$ cat config.mk
export PLATFORM = asap7
export DESIGN_NAME = pmvm
export DESIGN_NICKNAME = d
export VERILOG_FILES = /design/src/rtl/pmvm.sv
export SDC_FILE = /design/constraint.sdc
export NUM_CORES = 1
export LEC_CHECK = 0
export ABC_AREA = 1
export BUFFER_PORTS_ARGS = -buffer_cell BUFx4_ASAP7_75t_R
export CORE_AREA = 1 1 12.7 14
export CORNER = BC
export CTS_BUF_LIST = BUFx8_ASAP7_75t_R
export DETAILED_ROUTE_END_ITERATION = 10
export DIE_AREA = 0 0 13.7 15
export GPL_ROUTABILITY_DRIVEN = 0
export GPL_TIMING_DRIVEN = 0
export PLACE_DENSITY_LB_ADDON = 0.3
export SLEW_MARGIN = 20
export SYNTH_ARGS = -nofsm -noshare
export SYNTH_HDL_FRONTEND = slang
export SYNTH_SLANG_ARGS = --single-unit
export TNS_END_PERCENT = 10
$ cat constraint.sdc
# times in ps, capacitances in fF
create_clock -name i_clk_pmvm -period 498 [get_ports i_clk_pmvm]
set_input_delay 24.9 -clock i_clk_pmvm [delete_from_list [all_inputs] [get_ports i_clk_pmvm]]
set_output_delay 24.9 -clock i_clk_pmvm [all_outputs]
set_load 1 [all_outputs]
$ cat src/rtl/pmvm.sv
// pmvm: parametrised matrix-vector multiply engine.
// Latches a C-element unsigned activation vector on start, then accepts one
// R-wide signed weight column per valid/ready handshake and accumulates R
// dot products. A one-cycle done pulse marks the result vector valid.
// Optional build macro: PMVM_BINARY_EN selects 1-bit +/-1 (XNOR-style)
// weights instead of WW-bit signed multiplies.
module pmvm #(
  parameter int R  = 4,
  parameter int C  = 4,
  parameter int XW = 4,
  parameter int WW = 4,
`ifdef PMVM_BINARY_EN
  localparam int WB = 1,
  localparam int AW = XW + 1 + $clog2(C)
`else
  localparam int WB = WW,
  localparam int AW = XW + WW + $clog2(C)
`endif
) (
  input  logic            i_clk_pmvm,
  input  logic            i_rst_pmvm,
  input  logic            i_start_pmvm,
  input  logic [C*XW-1:0] i_x_pmvm,
  input  logic            i_w_valid_pmvm,
  input  logic [R*WB-1:0] i_w_pmvm,
  output logic            o_w_ready_pmvm,
  output logic            o_busy_pmvm,
  output logic            o_done_pmvm,
  output logic [R*AW-1:0] o_result_pmvm
);

  localparam int CW = $clog2(C);

  typedef enum logic [1:0] {IDLE, RUN, DONE} state_t;

  state_t               state, state_nxt;
  logic [CW-1:0]        col;
  logic [C*XW-1:0]      x_reg;
  logic signed [AW-1:0] acc  [R];
  logic signed [AW-1:0] term [R];
  logic signed [AW-1:0] x_ext;
  logic [XW-1:0]        x_sel;
  logic                 fire;
  logic                 col_last;

  assign fire     = (state == RUN) && i_w_valid_pmvm;
  assign col_last = (col == CW'(C - 1));
  assign x_sel    = x_reg[col*XW +: XW];

  // State register.
  // NOTE: sequential state uses non-blocking (<=) so every flop samples
  // pre-edge values; blocking here would create order-dependent races.
  always_ff @(posedge i_clk_pmvm or negedge i_rst_pmvm) begin
    if (!i_rst_pmvm) state <= IDLE;
    else             state <= state_nxt;
  end

  // Next-state logic: start only from IDLE, leave RUN on the last accepted column.
  // NOTE: default assignment first so no path leaves state_nxt unassigned,
  // which would otherwise infer a latch.
  always_comb begin
    state_nxt = state;
    unique case (state)
      IDLE:    if (i_start_pmvm)        state_nxt = RUN;
      RUN:     if (fire && col_last)    state_nxt = DONE;
      DONE:                             state_nxt = IDLE;
      default:                          state_nxt = IDLE;
    endcase
  end

  // Outputs decoded purely from state.
  always_comb begin
    o_w_ready_pmvm = (state == RUN);
    o_busy_pmvm    = (state != IDLE);
    o_done_pmvm    = (state == DONE);
  end

  // Per-row contribution of the current column: x zero-extended, w sign-extended.
  always_comb begin
    x_ext = AW'(x_sel);
    for (int r = 0; r < R; r++) begin
`ifdef PMVM_BINARY_EN
      term[r] = i_w_pmvm[r] ? x_ext : -x_ext;
`else
      term[r] = x_ext * AW'(signed'(i_w_pmvm[r*WW +: WW]));
`endif
    end
  end

  // Vector latch, column counter and accumulators.
  // NOTE: the accumulator array is small and its zero value is architecturally
  // visible on o_result, so it is reset along with the other registers.
  always_ff @(posedge i_clk_pmvm or negedge i_rst_pmvm) begin
    if (!i_rst_pmvm) begin
      col   <= '0;
      x_reg <= '0;
      for (int r = 0; r < R; r++) acc[r] <= '0;
    end else if (state == IDLE && i_start_pmvm) begin
      col   <= '0;
      x_reg <= i_x_pmvm;
      for (int r = 0; r < R; r++) acc[r] <= '0;
    end else if (fire) begin
      col <= col + CW'(1);
      for (int r = 0; r < R; r++) acc[r] <= acc[r] + term[r];
    end
  end

  // Result bus mirrors the accumulators.
  always_comb begin
    o_result_pmvm = '0;
    for (int r = 0; r < R; r++) o_result_pmvm[r*AW +: AW] = acc[r];
  end

endmodule

==> impl_results.md <==
- Status: finished clean
- Die height: 15 µm
- Hold path depth: 2
- Max Slew Vio Count: 0
- Post-synthesis instance total: 733
- Rel. slew slack: 62.1%
- Area of the die: 206 µm²
- Clk root buf: BUFx8
- FF-to-FF path depth: 19
- Number of I/O pins: 79
- Crit path launch: col[0]
- # placed instances: 960
- Cell variety after synth: 33
- CP Data Required Time: 525 ps
- Commonest non-fill, non-tap cell in the layout: INVx1
- Wire length per cell: 1.86 µm
- Vias in the first global route: 6440
- RSZ-0062 raised after global routing: true
- M2 Usage GRT: 23.2%
- Setup Crit Path Kind: reg2reg
- Max FFs per register: 40
- Post-Layout Cell Count: 988
- Pin count of the biggest net entering global routing: 61
- Area delta synth->final: 18.0%
- Worst Hold Class: in2reg
- Number of DRC markers in iteration 0: 116
- Most frequent cells in the layout: INVx1 (149), NOR2x1 (86), BUFx4 (74), NAND2x1 (65)
- Crit path DAT: 510 ps
- CTS H-Tree Depth: 3
- CTS Buf Count: 9
- Grt peak-use layer: M3
- Starting density of the core: 60.4%
- Share of cells above drive strength 1: 27.6%
- Mapped cell area: 89.3 µm²
- TritonCTS clock tree: done
- Vias: 6477
- Final antenna-violating net count: 0
- FMAX: 2070 MHz
- Max Cap Violations: 0
- Reg2reg end: o_result_pmvm[8]
- Flop2flop setup slack: 15 ps
- CTS max path bufs: 2
- M4 usage: 3.09%
- First-pass GRT wire length: 3.00 mm
- Clk Latency, worst-skew pair: 42 ps
- Clock slew at the register clock pins of the worst setup and hold paths: 13 ps
- Crit. End Element: flip-flop
- 1st-pass router iterations: 3
- Sink Count: 60
- Crit path time final: 483 ps
- Core area: 148 µm²
- Grt total ovfl: 0
- Hold path startpoint: i_x_pmvm[8]
- Final Hold Viols: 0
- CP Launch Type: flip-flop
- #FFs+latches synth: 60
- Post-route DRC violation count: 0
- Hold EP: x_reg[8]
- Vias/cell: 6.56
- Max FO, Critical Path: 10
- Slew @ Worst Pin: 121 ps
- Port bufs: 74
- M3 Resource Use GR: 25.4%
- YS warnings: 1
- Layout net count: 967
- Diode count: 0
- Clk_skew: 2.67 ps
- Rows: 47
- Die W: 13.7 µm
- Endpoints failing setup: 0
- Mean cell area of the mapped netlist: 0.122 µm²
- Routed wire length: 1.84 mm
- Hold slack final: 0.443 ps
- Sequential share of the synthesized area: 25.5%
- Post-DP HPWL: 1.46 mm
- Gr usage total: 11.3%
- Worst r2r src: col[0]
- Final period util: 97.1%
==> worst max-delay path, stage by stage, from the launching register on <==
cell and delay (ps):
DFFASRHQNx1 42, BUFx6f 19, BUFx12f 16, NAND2x1 12
NAND3x1 16, NAND2x1 23, BUFx3 27, INVx1 19
NAND2x1 15, FAx1 51, FAx1 62, XOR2x2 36
FAx1 13, INVx1 16, NOR2x1 13, AO21x1 23
MAJx2 23, AOI21x1 12, OAI21x1 10, OAI21x1 11
==> area by class of cell <==
class                      instances  area, µm²
multi-input combinational        498       57.9
fill                             772       42.6
sequential                        60       22.7
timing repair buffer              86       8.54
inverter                         153       6.81
tap                               94       2.74
tie                               60       2.62
buffer                            21       1.88
clock buffer                      10       1.75
clock inverter                     6      0.481
==> synthesized netlist by cell type <==
cell type    instances  share of area [%]
OR2x2                5               0.49
NAND2x1             65                6.4
OA21x2               5               0.57
AOI21x1             28                3.7
INVx3                3               0.24
OA211x2              5               0.65
BUFx6f               2               0.33
FAx1                42                9.6
XNOR2x2             12                2.2
AOI22x1              4               0.65
DFFASRHQNx1         60                 25
AO22x1               2               0.29
AO21x1              47                4.6
NAND3x1             13                2.3
NOR3x1               3               0.54
TIEHIx1              1              0.049
INVx2                2               0.13
AND3x1               8               0.78
OAI21x1             50                6.5
AND2x2              43                4.2
XOR2x1               2               0.39
OAI22x1              9                1.5
XOR2x2              32                5.7
INVx1              148                7.2
OR3x1                1              0.098
AO32x1              18                2.4
NOR2x1              86                8.4
BUFx2               18                1.5
NOR2x2               6               0.98
NAND2x2              7                1.1
MAJx2                4               0.59
BUFx12f              1               0.29
AND2x4               1               0.16
==> through the flow <==
step / utilization [%] / worst slack, ps / cell area, µm² / TNS (ps)
floorplan: - / 42.4 / 91.9 / 0
global placement: 69.1 / 11.8 / 102 / 0
detailed placement: 69.1 / 1.52 / 102 / 0
CTS: 70.6 / 3.05 / 105 / 0
global route: 71.2 / -1.37 / 105 / -1.37
finish: 71.2 / 14.6 / 105 / 0
==> layer usage <==
layer	wire [µm]	up-vias
M3	1000	415
M7	0	-
M2	577	3569
M1	-	2444
M5	44	0
M4	209	49
M6	0	0
==> worst max path at each step <==
stage	to	depth (start not counted)
finish	o_result_pmvm[8]	19
global placement	o_result_pmvm[29]	20
CTS	o_result_pmvm[8]	20
floorplan	o_result_pmvm[29]	20
global route	o_result_pmvm[8]	21
detailed placement	o_result_pmvm[29]	20
==> cell families (layout without fill, tap and decap cells) <==
family	count (synthesis)	count (layout)	share of synthesized area (%)
simple gates	238	238	25.5
buf+inv	174	276	9.71
compound gates	168	168	20.8
flops	60	60	25.5
fa+ha+maj	46	46	10.2
xor+xnor	46	46	8.29
other cells	1	60	0.0490
==> repair_timing <==
item                                    CTS  global route
setup buffers                             1             7
cloned                                    0             0
resized for setup                         0             1
endpoints found under the setup margin    1             5
hold buffers                              0             4
pin swaps                                 1             6
endpoints found under the hold margin     0             4
Power is not shown: default switching activity piles up to over one toggle a cycle in this logic, so the estimate is an artifact.
